--- src/rtl/gpio_bus_arbiter_if.sv ---
// Bundle of signals between the GPIO bus arbiter, its requesters and the GPIO register port.
// The "slave" modport is the arbiter's view. The "master" modport is the surrounding system:
// the requesters plus the peripheral's read-data return.
interface gpio_bus_arbiter_if #(
    parameter int NUM_REQ = 2
);
    logic [NUM_REQ-1:0]    req_valid;
    logic [NUM_REQ-1:0]    req_wr;
    logic [32*NUM_REQ-1:0] req_addr;
    logic [32*NUM_REQ-1:0] req_wdata;
    logic [NUM_REQ-1:0]    req_ack;
    logic [31:0]           req_rdata;
    logic                  p_cs;
    logic                  p_wr;
    logic [31:0]           p_addr;
    logic [31:0]           p_wdata;
    logic [31:0]           p_rdata;
    logic                  busy;
    logic [1:0]            grant_id;

    modport slave (
        input  req_valid, req_wr, req_addr, req_wdata, p_rdata,
        output req_ack, req_rdata, p_cs, p_wr, p_addr, p_wdata, busy, grant_id
    );

    modport master (
        output req_valid, req_wr, req_addr, req_wdata, p_rdata,
        input  req_ack, req_rdata, p_cs, p_wr, p_addr, p_wdata, busy, grant_id
    );
endinterface

--- src/rtl/gpio_bus_arbiter.sv ---
// GPIO bus arbiter: serialises NUM_REQ (2..4) requesters onto the single GPIO register port.
// One peripheral access per grant (IDLE -> ACCESS -> RESP), read data registered with the ack.
// Selection is round-robin by default; define GPIO_ARB_FIXED_PRIO_EN for fixed priority
// (lowest index wins).
module gpio_bus_arbiter #(
    parameter int NUM_REQ = 2
) (
    input logic               clk,
    input logic               reset,
    gpio_bus_arbiter_if.slave bus
);
    typedef enum logic [1:0] {StIdle, StAccess, StResp} state_t;

    state_t               state;
    logic                 found;
    logic [1:0]           grant_sel;
    logic                 sel_wr;
    logic [31:0]          sel_addr;
    logic [31:0]          sel_wdata;
    logic [NUM_REQ-1:0]   ack_onehot;

    logic [NUM_REQ-1:0]   req_ack;
    logic [31:0]          req_rdata;
    logic                 p_cs;
    logic                 p_wr;
    logic [31:0]          p_addr;
    logic [31:0]          p_wdata;
    logic                 busy;
    logic [1:0]           grant_id;

`ifdef GPIO_ARB_FIXED_PRIO_EN
    // Fixed priority: the lowest-index active requester wins.
    always_comb begin
        found     = |bus.req_valid;
        grant_sel = '0;
        for (int i = NUM_REQ - 1; i >= 0; i--) begin
            if (bus.req_valid[i]) grant_sel = 2'(i);
        end
    end
`else
    logic [1:0] last_grant;
    logic       hi_found;
    logic [1:0] hi_sel;
    logic       lo_found;
    logic [1:0] lo_sel;

    // Remember the last winner; reset value makes requester 0 win the first contest.
    always_ff @(posedge clk or posedge reset) begin
        if (reset) begin
            last_grant <= 2'(NUM_REQ - 1);
        end else if (state == StIdle && found) begin
            last_grant <= grant_sel;
        end
    end

    // Round-robin: first active index above last_grant, else wrap to the lowest active index.
    always_comb begin
        hi_found = 1'b0;
        hi_sel   = '0;
        lo_found = 1'b0;
        lo_sel   = '0;
        for (int i = 0; i < NUM_REQ; i++) begin
            if (bus.req_valid[i] && i > int'(last_grant) && !hi_found) begin
                hi_found = 1'b1;
                hi_sel   = 2'(i);
            end
            if (bus.req_valid[i] && !lo_found) begin
                lo_found = 1'b1;
                lo_sel   = 2'(i);
            end
        end
        found     = hi_found | lo_found;
        grant_sel = hi_found ? hi_sel : lo_sel;
    end
`endif

    // Route the selected requester's command fields.
    always_comb begin
        sel_wr    = 1'b0;
        sel_addr  = '0;
        sel_wdata = '0;
        for (int i = 0; i < NUM_REQ; i++) begin
            if (grant_sel == 2'(i)) begin
                sel_wr    = bus.req_wr[i];
                sel_addr  = bus.req_addr[32*i +: 32];
                sel_wdata = bus.req_wdata[32*i +: 32];
            end
        end
    end

    // One-hot ack for the requester currently holding the grant.
    always_comb begin
        ack_onehot = '0;
        for (int i = 0; i < NUM_REQ; i++) begin
            ack_onehot[i] = (grant_id == 2'(i));
        end
    end

    // Access FSM with registered outputs; p_addr/p_wdata hold their values while idle.
    always_ff @(posedge clk or posedge reset) begin
        if (reset) begin
            state     <= StIdle;
            req_ack   <= '0;
            req_rdata <= '0;
            p_cs      <= 1'b0;
            p_wr      <= 1'b0;
            p_addr    <= '0;
            p_wdata   <= '0;
            busy      <= 1'b0;
            grant_id  <= '0;
        end else begin
            unique case (state)
                StIdle: begin
                    if (found) begin
                        p_wr     <= sel_wr;
                        p_addr   <= sel_addr;
                        p_wdata  <= sel_wdata;
                        p_cs     <= 1'b1;
                        grant_id <= grant_sel;
                        busy     <= 1'b1;
                        state    <= StAccess;
                    end
                end
                StAccess: begin
                    // Same edge that commits a write, so a write returns the old value.
                    req_rdata <= bus.p_rdata;
                    req_ack   <= ack_onehot;
                    p_cs      <= 1'b0;
                    p_wr      <= 1'b0;
                    state     <= StResp;
                end
                StResp: begin
                    req_ack <= '0;
                    busy    <= 1'b0;
                    state   <= StIdle;
                end
                default: state <= StIdle;
            endcase
        end
    end

    assign bus.req_ack   = req_ack;
    assign bus.req_rdata = req_rdata;
    assign bus.p_cs      = p_cs;
    assign bus.p_wr      = p_wr;
    assign bus.p_addr    = p_addr;
    assign bus.p_wdata   = p_wdata;
    assign bus.busy      = busy;
    assign bus.grant_id  = grant_id;
endmodule
--- src/flat_wrapper.sv ---
// flat-port wrapper written by rule: the top's interface ports become plain ports
module gpio_bus_arbiter_flat 
#(
    parameter int NUM_REQ = 2
)
  (clk, reset, bus_req_valid, bus_req_wr, bus_req_addr, bus_req_wdata, bus_p_rdata, bus_req_ack, bus_req_rdata, bus_p_cs, bus_p_wr, bus_p_addr, bus_p_wdata, bus_busy, bus_grant_id);
  gpio_bus_arbiter_if #(.NUM_REQ(NUM_REQ)) bus_i ();
  input logic clk;
  input logic reset;
  input wire logic [$bits(bus_i.req_valid)-1:0] bus_req_valid;
  input wire logic [$bits(bus_i.req_wr)-1:0] bus_req_wr;
  input wire logic [$bits(bus_i.req_addr)-1:0] bus_req_addr;
  input wire logic [$bits(bus_i.req_wdata)-1:0] bus_req_wdata;
  input wire logic [$bits(bus_i.p_rdata)-1:0] bus_p_rdata;
  output wire logic [$bits(bus_i.req_ack)-1:0] bus_req_ack;
  output wire logic [$bits(bus_i.req_rdata)-1:0] bus_req_rdata;
  output wire logic [$bits(bus_i.p_cs)-1:0] bus_p_cs;
  output wire logic [$bits(bus_i.p_wr)-1:0] bus_p_wr;
  output wire logic [$bits(bus_i.p_addr)-1:0] bus_p_addr;
  output wire logic [$bits(bus_i.p_wdata)-1:0] bus_p_wdata;
  output wire logic [$bits(bus_i.busy)-1:0] bus_busy;
  output wire logic [$bits(bus_i.grant_id)-1:0] bus_grant_id;
  assign bus_i.req_valid = bus_req_valid;
  assign bus_i.req_wr = bus_req_wr;
  assign bus_i.req_addr = bus_req_addr;
  assign bus_i.req_wdata = bus_req_wdata;
  assign bus_i.p_rdata = bus_p_rdata;
  assign bus_req_ack = bus_i.req_ack;
  assign bus_req_rdata = bus_i.req_rdata;
  assign bus_p_cs = bus_i.p_cs;
  assign bus_p_wr = bus_i.p_wr;
  assign bus_p_addr = bus_i.p_addr;
  assign bus_p_wdata = bus_i.p_wdata;
  assign bus_busy = bus_i.busy;
  assign bus_grant_id = bus_i.grant_id;
  gpio_bus_arbiter #(.NUM_REQ(NUM_REQ)) u_core (.clk(clk), .reset(reset), .bus(bus_i));
endmodule
--- config.mk ---
export PLATFORM = asap7
export DESIGN_NAME = gpio_bus_arbiter_flat
export DESIGN_NICKNAME = d
export VERILOG_FILES = /design/src/rtl/gpio_bus_arbiter_if.sv /design/src/rtl/gpio_bus_arbiter.sv /design/src/flat_wrapper.sv
export SDC_FILE = /design/constraint.sdc
export NUM_CORES = 1
export LEC_CHECK = 0
export CORE_MARGIN = 1
export CORE_UTILIZATION = 45
export CORNER = TC
export DETAILED_ROUTE_END_ITERATION = 8
export DONT_BUFFER_PORTS = 1
export PLACE_DENSITY_LB_ADDON = 0.2
export SLEW_MARGIN = 30
export SYNTH_ARGS = -nofsm -noshare
export SYNTH_HDL_FRONTEND = slang
export SYNTH_SLANG_ARGS = --single-unit
--- constraint.sdc ---
# times in ps, capacitances in fF
create_clock -name clk -period 510 [get_ports clk]
set_clock_uncertainty 15 [all_clocks]
set_input_delay 51 -clock clk [delete_from_list [all_inputs] [get_ports clk]]
set_output_delay 51 -clock clk [all_outputs]
set_load 5 [all_outputs]
==> results of run 1 <==
## cells by family after synthesis
family | Yosys count | share of synthesized area [%]
compound gates | 204 | 29.0
buf+inv | 148 | 10.7
flops | 105 | 51.7
other cells | 2 | 0.114
simple gates | 75 | 8.52
## worst max path at each step
stage                          startpoint                 endpoint  slack, ps  cells after the start
after floorplan                     reset     u_core.last_grant[0]         44                      1
final                     u_core.state[0]          u_core.bus.p_wr        137                      8
after global routing      u_core.state[0]          u_core.bus.p_wr        129                      8
after detailed placement  u_core.state[1]   u_core.bus.p_wdata[18]        175                      4
after CTS                 u_core.state[0]          u_core.bus.p_wr        150                      8
after global placement    u_core.state[0]  u_core.bus.req_rdata[0]        140                      4
## layout make-up
| type | instances | area, um2 | area share, % |
|---|---|---|---|
| clock buffers | 11 | 1.20 | 1.18 |
| clock inverters | 4 | 0.335 | 0.330 |
| inverters | 108 | 4.77 | 4.69 |
| multi-input cells | 279 | 28.9 | 28.4 |
| flip-flops and latches | 105 | 39.8 | 39.1 |
| well taps | 96 | 2.80 | 2.75 |
| tie cells | 106 | 4.64 | 4.56 |
| repair buffers | 244 | 19.3 | 19.0 |
## routing by layer
| metal | track usage (%) | vias to the layer above |
|---|---|---|
| M4 | 5.27 | 168 |
| M2 | 19.6 | 3170 |
| M6 | 0 | 2 |
| M1 | - | 2261 |
| M3 | 18.8 | 513 |
| M5 | 5.53 | 2 |
| M7 | 0 | - |
## metrics by stage
step / power, mW / instance area [um2] / setup slack [ps]
5_1_grt: 1.62 / 102 / 129
3_5_place_dp: 1.26 / 83.0 / 175
6_report: 1.57 / 102 / 137
4_1_cts: 1.51 / 95.2 / 150
3_3_place_gp: 1.24 / 81.6 / 140
2_1_floorplan: 1.21 / 81.6 / 43.8
## registers in the layout, indices dropped and copies added, names as in the netlist
name / flops
u_core.bus.busy: 1
u_core.bus.grant_id: 1
u_core.bus.p_addr: 32
u_core.bus.p_cs: 1
u_core.bus.p_wdata: 32
u_core.bus.p_wr: 1
u_core.bus.req_ack: 2
u_core.bus.req_rdata: 32
u_core.last_grant: 1
u_core.state: 2
## synth_stat cells
cell / n / area, um2
AND2x2: 64 / 5.60
AND3x1: 1 / 0.0875
AO32x1: 2 / 0.233
OR2x2: 2 / 0.175
INVx2: 1 / 0.0583
NOR2x1: 3 / 0.262
DFFASRHQNx1: 105 / 39.8
AO21x1: 99 / 8.66
INVx1: 107 / 4.68
BUFx6f: 8 / 1.17
BUFx3: 2 / 0.175
BUFx2: 30 / 2.19
TIEHIx1: 1 / 0.0437
OAI21x1: 3 / 0.350
OA211x2: 1 / 0.117
OA21x2: 34 / 3.47
OA22x2: 65 / 9.48
TIELOx1: 1 / 0.0437
NAND2x1: 5 / 0.437
## power breakdown
| part | leakage (nW) | total, mW | internal [mW] | switching (mW) |
|---|---|---|---|---|
| sequential | 19.5 | 0.484 | 0.438 | 0.0461 |
| clock | 1.83 | 0.125 | 0.0460 | 0.0792 |
| combinational | 46.1 | 0.957 | 0.423 | 0.533 |
## timing repair
item / 4_1_cts / 5_1_grt
hold buffers: 146 / 85
setup buffers: 0 / 0
hold endpoints to repair: 124 / 58
## critical path, delay by kind of cell (launching register included)
kind                   cells  cell delay [ps]
flip-flops                 1               94
AO/OA/AOI/OAI              1               36
AND/OR/NAND/NOR            3               67
buffers and inverters      4              118
==> summary.md, run 1 <==
| Metric | Value |
|---|---|
| Die H | 15.1 um |
| Die Wd | 15.1 um |
| Finished Layout Cells | 953 |
| DP Cell Count | 706 |
| Finished Core Util | 60.3% |
| DIE AREA | 227 um2 |
| Worst Path Required | 544 ps |
| Max_slew headroom | 60.7% |
| Final hold vios | 0 |
| Final wirelength | 1970 um |
| CORE AREA | 169 um2 |
| Critical path capture point type | flip-flop |
| Clk slew on worst S/H paths | 30 ps |
| M4 WL | 267 um |
| Initial core utilization | 45.7% |
| Hold Crit Class | primary input to async pin |
| CTS Buffer Depth | 2 |
| Sink Count | 105 |
| Crit path max fanout | 60 |
| Commonest non-fill, non-tap cell in the layout | BUFx2 |
| Row Count | 48 |
| TritonCTS clock tree | built |
| RSZ-0062 raised after global routing | no |
| Post-Syn Area per Cell | 0.144 um2 |
| Routability cong. | 0.586 |
| WL M2 | 614 um |
| Clock Latency Late Sink | 66 ps |
| Slowest CP cell | DFFASRHQNx1 |
| H-tree Lvls | 3 |
| Root Driver | BUFx4 |
| I/O pin count | 269 |
| Area Growth Syn to Fin | 32.1% |
| Worst r2r path cells | 8 |
| First-pass GRT wire length | 2870 um |
| Crit Reg-Reg Endpoint | u_core.bus.p_wr |
| Fin. max-slew vios | 0 |
| Netlist Area Pre-Place | 77.0 um2 |
| Total Neg Setup Slack | 0 ps |
| # DRC | 0 |
| Seq cells post-synth | 105 |
| Tightest Pin Transition | 126 ps |
| Power per cell area | 15400 nW/um2 |
| Crit path launch type | flip-flop |
| Post-Syn Instances | 534 |
| Vias in the first global route | 5630 |
| Final nets | 1019 |
| Max Cap Viol | 0 |
| Achievable Freq | 2680 MHz |
| Most numerous cell on the critical path | BUFx2 |
| Critical Path AT | 407 ps |
| Status | complete, no violations |
| WL/cell | 2.07 um |
| Reg2reg start | u_core.state[0] |
| Post-route ant nets | 0 |
| Crit Path Class | flip-flop to flip-flop |
| Vias/cell | 6.42 |
| Commonest cells after routing, fill and taps aside | BUFx2 (232), INVx1 (106), DFFASRHQNx1 (105), TIEHIx1 (105), AO21x1 (99) |
| Post-synth cell types | 19 |
| M3 WL | 910 um |
| Vias | 6116 |
| Min Hold Slack | 6.23 ps |
| Gr usage total | 9.92% |
| Synth warnings | 1 |
| First-pass DRT Iterations | 4 |
| Final period util | 73.1% |
| Flop2flop setup slack | 137 ps |
| Final min period | 373 ps |
| Register area share after synthesis | 51.7% |
| Post-DP HPWL | 1370 um |
| Final setup fails | 0 |
| Largest net degree at the start of global routing | 65 |
| Peak per-stage delay on the critical path | 94 ps |
| Proportion of layout cells with a drive suffix above 1 | 49.8% |
| Cts bufs inserted | 9 |
| Gr ovfl total | 0 |
| Buffers on Ports | 0 |
| DR iter-0 viols | 138 |
| Leakage | 67.5 nW |
| Fillers | 878 |
| Worst-path cell chain | OA21x2 > NAND2x1 > INVx2 > BUFx6f > AND3x1 > BUFx2 > OR2x2 > BUFx2 |
| Ant. Diodes | 0 |
| Max VDD drop | 3.30 mV |
| CTS resizes | 0 |
Power figures use the tool's default switching activity.
==> run 2, diff against run 1 <==
- clock period: 510 -> 380 ps (I/O delays scaled with it)
==> run 2 against run 1 <==
Net effect: the flow now finishes with violations (hold timing); via count is 7.5% higher; maximum frequency increased by 14%; critical endpoint is now u_core.bus.p_addr[17]; utilization rose by 3.3 points; die area unchanged; sequential power up 34%; first-iteration DRC count grew 3.6%; wire length up 7.3%; cell count grew 9.2%; global-route usage grew 0.48 points; critical path depth fell by 2; design area grew 5.5%; non-clock buffer count is 87 higher; largest power group unchanged.
==> summary.md, run 2 (synthesized netlist as in run 1, its figures left out) <==
| Metric | Value |
|---|---|
| Sink Count | 105 |
| CORE AREA | 169 um2 |
| Vias/cell | 6.32 |
| Ant. Diodes | 0 |
| First-pass DRT Iterations | 4 |
| Commonest non-fill, non-tap cell in the layout | BUFx2 |
| Final wirelength | 2110 um |
| Area Growth Syn to Fin | 39.4% |
| Root Driver | BUFx4 |
| Slowest CP cell | DFFASRHQNx1 |
| Final hold vios | 43 |
| Post-DP HPWL | 1360 um |
| Gr ovfl total | 0 |
| First-pass GRT wire length | 2970 um |
| Max Cap Viol | 0 |
| # DRC | 0 |
| DR iter-0 viols | 143 |
| Final WS setup | 52.5 ps |
| Final period util | 86.2% |
| Routability cong. | 0.577 |
| Sink of the worst hold path | u_core.bus.p_wdata[9] |
| Worst r2r path cells | 6 |
| Crit Path Class | flip-flop to flip-flop |
| Final nets | 1106 |
| WL/cell | 2.03 um |
| Tightest Pin Transition | 195 ps |
| Worst Path Buf+Inv | 2 |
| Finished Core Util | 63.7% |
| Peak per-stage delay on the critical path | 95 ps |
| Gr usage total | 10.4% |
| Top delay family on crit path | flip-flops |
| Post-route ant nets | 0 |
| Cts bufs inserted | 9 |
| TritonCTS clock tree | built |
| Vias in the first global route | 5772 |
| Fin. max-slew vios | 0 |
| Fillers | 852 |
| Dpl ws | 91.1 ps |
| Initial core utilization | 45.7% |
| Vias | 6576 |
| Flop2flop setup slack | 52 ps |
| Leakage | 72.7 nW |
| CTS resizes | 0 |
| Commonest cells after routing, fill and taps aside | BUFx2 (321), INVx1 (106), DFFASRHQNx1 (105), TIEHIx1 (105), AO21x1 (99) |
| Critical path capture point type | flip-flop |
| Clk slew on worst S/H paths | 31 ps |
| Proportion of layout cells with a drive suffix above 1 | 54.5% |
| H-tree Lvls | 3 |
| Total Neg Setup Slack | 0 ps |
| Largest net degree at the start of global routing | 65 |
| Worst hold stages | 3 |
| Die Wd | 15.1 um |
| Achievable Freq | 3050 MHz |
| Status | complete, but fails checks |
| I/O pin count | 269 |
| Buffers on Ports | 0 |
| Reg2reg start | u_core.state[0] |
| Max VDD drop | 5.11 mV |
| Row Count | 48 |
| Max_slew headroom | 38.9% |
| Final setup fails | 0 |
| Crit path launch type | flip-flop |
| Final min period | 328 ps |
| DIE AREA | 227 um2 |
| Hold_sp | bus_req_wdata[41] |
| Crit Reg-Reg Endpoint | u_core.bus.p_addr[17] |
| Levels on crit path | 6 |
| Worst-path cell chain | OA21x2 > NAND2x1 > BUFx6f > AO21x1 > OA22x2 > BUFx2 |
| CTS Buffer Depth | 2 |
| Clock Latency Late Sink | 67 ps |
| Worst Path Required | 415 ps |
| Fin area | 107 um2 |
| Min Hold Slack | -6.23 ps |
| Crit path max fanout | 64 |
| Largest regs | u_core.bus.p_addr (32), u_core.bus.p_wdata (32), u_core.bus.req_rdata (32) |
| Area after DPL | 82.2 um2 |
| Violated checks | hold timing |
| Critical Path AT | 363 ps |
| Die H | 15.1 um |
| Power per cell area | 19900 nW/um2 |
| RSZ-0062 raised after global routing | no |
| Hold Crit Class | primary input to flip-flop |
==> run 2: changes by cell type in the layout (fill, tap and decap cells not counted), moves of 2 or more <==
cell     change
BUFx2       +89
BUFx12f      -2
BUFx8        +3
BUFx16f      -3
BUFx6f       +2
==> run 2: how the worst max path moves through the flow <==
stage | start | end | slack [ps]
after floorplan | reset | u_core.last_grant[0] | 126
after global placement | u_core.state[0] | u_core.bus.p_addr[3] | 93
after detailed placement | u_core.state[0] | u_core.bus.p_wdata[26] | 91
after CTS | u_core.state[0] | u_core.bus.p_wdata[26] | 70
after global routing | u_core.last_grant[0] | u_core.bus.p_addr[10] | 51
final | u_core.state[0] | u_core.bus.p_addr[17] | 52
==> run 2: routing by layer <==
layer | wire [um] | track usage, % | vias up
M7 | 0 | 0 | -
M6 | 0 | 0 | 0
M5 | 171 | 5.85 | 0
M4 | 288 | 5.27 | 172
M3 | 1020 | 19.8 | 563
M2 | 634 | 20.6 | 3405
M1 | - | - | 2436
==> run 2: area by class of cell <==
| cell class | count | area [um2] | share of cell area (%) |
|---|---|---|---|
| well taps | 96 | 2.80 | 2.61 |
| clock buffers | 13 | 1.52 | 1.41 |
| multi-input cells | 279 | 28.9 | 26.9 |
| repair buffers | 331 | 24.7 | 23.0 |
| flip-flops and latches | 105 | 39.8 | 37.1 |
| clock inverters | 3 | 0.277 | 0.258 |
| tie cells | 106 | 4.64 | 4.32 |
| inverters | 108 | 4.77 | 4.44 |
==> run 2: worst reg2reg max path: cells and delay by family, from the launching register on <==
family,cells,stage delay (ps)
buffers and inverters,2,62
AND/OR/NAND/NOR,1,19
flip-flops,1,95
AO/OA/AOI/OAI,3,122
==> run 2: per-stage QoR <==
step / power [mW] / std cells
after CTS: 2.01 / 867
after detailed placement: 1.68 / 704
after global placement: 1.67 / 704
final: 2.14 / 1041
after floorplan: 1.63 / 638
after global routing: 2.21 / 1041
==> run 2: where the power goes <==
group / total (mW) / internal, mW / switching [mW]
clock: 0.187 / 0.0761 / 0.111
combinational: 1.30 / 0.579 / 0.725
sequential: 0.647 / 0.588 / 0.0592
total: 2.14 / 1.24 / 0.896
==> run 2: timing repair <==
action | in CTS | in global routing
endpoints found under the setup margin | 0 | 0
setup buffers | 0 | 0
hold buffers | 147 | 174
endpoints found under the hold margin | 150 | 98
==> run 3, diff against run 2 <==
- CORE_UTILIZATION: 45 -> 50
==> run 3 against run 2 <==
Net effect: the run still ends with hold timing unresolved; critical path depth increased by 1; global-route usage up 0.84 points; flip-flop and latch count unchanged; non-clock buffer count decreased by 1; wire length increased by 3.4%; critical path type unchanged; critical endpoint is now u_core.bus.p_addr[30].
==> summary.md, run 3 (synthesized netlist as in run 1, its figures left out) <==
| Metric | Value |
|---|---|
| WL/cell | 2.11 um |
| Min Hold Slack | -6.23 ps |
| Clock Latency Late Sink | 67 ps |
| Cts bufs inserted | 9 |
| Commonest non-fill, non-tap cell in the layout | BUFx2 |
| RSZ-0062 raised after global routing | no |
| Violated checks | hold timing |
| Critical path capture point type | flip-flop |
| Commonest cells after routing, fill and taps aside | BUFx2 (317), INVx1 (106), DFFASRHQNx1 (105), TIEHIx1 (105), AO21x1 (99) |
| Final min period | 352 ps |
| I/O pin count | 269 |
| DP Cell Count | 699 |
| Worst Path Required | 417 ps |
| Power per cell area | 19900 nW/um2 |
| CTS Buffer Depth | 2 |
| Buffers on Ports | 0 |
| Die Wd | 14.4 um |
| Area Growth Syn to Fin | 39.2% |
| Initial core utilization | 51.3% |
| TritonCTS clock tree | built |
| DR iter-0 viols | 199 |
| Sink Count | 105 |
| Most numerous cell on the critical path | BUFx2 |
| Final nets | 1105 |
| CTS resizes | 0 |
| Leakage | 72.9 nW |
| Total Neg Setup Slack | 0 ps |
| # DRC | 0 |
| Final period util | 92.6% |
| Largest regs | u_core.bus.p_addr (32), u_core.bus.p_wdata (32), u_core.bus.req_rdata (32) |
| Worst-path cell chain | OA21x2 > BUFx2 > NAND2x1 > INVx2 > BUFx6f > OA22x2 > BUFx2 |
| Gr ovfl total | 0 |
| Crit path max fanout | 45 |
| DIE AREA | 208 um2 |
| Gr usage total | 11.2% |
| Top delay family on crit path | buffers and inverters |
| Peak per-stage delay on the critical path | 95 ps |
| Die H | 14.4 um |
| Post-route ant nets | 0 |
| Fin area | 107 um2 |
| Row Count | 45 |
| Final wirelength | 2190 um |
| Finished Layout Cells | 1034 |
| Area after DPL | 82.0 um2 |
| Post-DP HPWL | 1330 um |
| Hold Crit Class | primary input to flip-flop |
| First-pass GRT wire length | 2960 um |
| Max Cap Viol | 0 |
| Vias/cell | 6.59 |
| Slowest CP cell | DFFASRHQNx1 |
| Fillers | 691 |
| First-pass DRT Iterations | 4 |
| Largest net degree at the start of global routing | 65 |
| Root Driver | BUFx4 |
| Status | complete, but fails checks |
| Max VDD drop | 4.69 mV |
| Final setup fails | 0 |
| Final hold vios | 51 |
| H-tree Lvls | 3 |
| Ant. Diodes | 0 |
| Final WS setup | 27.9 ps |
| Post-layout power | 2.14 mW |
| Achievable Freq | 2840 MHz |
| Crit Path Class | flip-flop to flip-flop |
| Fin. max-slew vios | 0 |
| Proportion of layout cells with a drive suffix above 1 | 54.4% |
| Clk slew on worst S/H paths | 32 ps |
| Vias | 6816 |
| Max_slew headroom | 59.0% |
| Dpl ws | 79.6 ps |
| Tightest Pin Transition | 131 ps |
| Vias in the first global route | 5769 |
| CORE AREA | 150 um2 |
| Critical Path AT | 389 ps |
| Worst Path Buf+Inv | 4 |
| Crit path launch type | flip-flop |
| Routability cong. | 0.577 |
==> run 3: changes by cell type in the layout (fill, tap and decap cells not counted), sizes merged <==
cell  change
BUF       -5
INV       +4
==> run 3: layout make-up <==
class	count	area [um2]	share of cell area, %
tie cells	106	4.64	4.32
flip-flops and latches	105	39.8	37.1
multi-input cells	279	28.9	26.9
clock inverters	7	0.671	0.625
inverters	108	4.77	4.45
repair buffers	330	24.9	23.3
clock buffers	9	0.919	0.857
well taps	90	2.62	2.45
==> run 3: per-layer routing <==
metal  vias up  GRT usage (%)  routed length [um]
M3         668           21.6                1070
M6           0              0                   0
M5           2           7.05                 199
M7           -              0                   0
M1        2434              -                   -
M4         187           5.15                 318
M2        3525           21.9                 602
==> run 3: worst min-delay path: cells and delay by family <==
family	cells	cell delay (ps)
AOI/OAI and AO/OA	2	35
and+or+nand+nor	1	21
==> run 3: worst paths after layout <==
path / start / endpoint / slack [ps] / depth (start not counted)
max: u_core.state[0] / u_core.bus.p_addr[30] / 28 / 7
min: bus_req_valid[1] / u_core.last_grant[0] / -6 / 3
max reg2reg: u_core.state[0] / u_core.bus.p_addr[30] / 28 / 7
min reg2reg: u_core.bus.grant_id[0] / u_core.bus.grant_id[0] / 48 / 1
max in group asynchronous: reset / u_core.bus.p_wdata[26] / 240 / 7
min in group asynchronous: reset / u_core.last_grant[0] / 11 / 5
==> run 3: repair_timing <==
| action | 4_1_cts | 5_1_grt |
|---|---|---|
| endpoints found under the hold margin | 151 | 101 |
| setup buffers | 0 | 0 |
| hold buffers | 144 | 173 |
| endpoints found under the setup margin | 0 | 0 |
==> run 3: power by group <==
group          internal [mW]  switching [mW]
clock network         0.0538           0.119
registers              0.587          0.0609
logic                  0.580           0.735
==> run 3: metrics by stage <==
step	hold WS, ps	utilization [%]
finish	-6.23	71.4
floorplan	33.7	-
detailed placement	33.9	54.6
CTS	-26.0	62.6
global placement	33.8	54.6
global route	-12.3	71.4
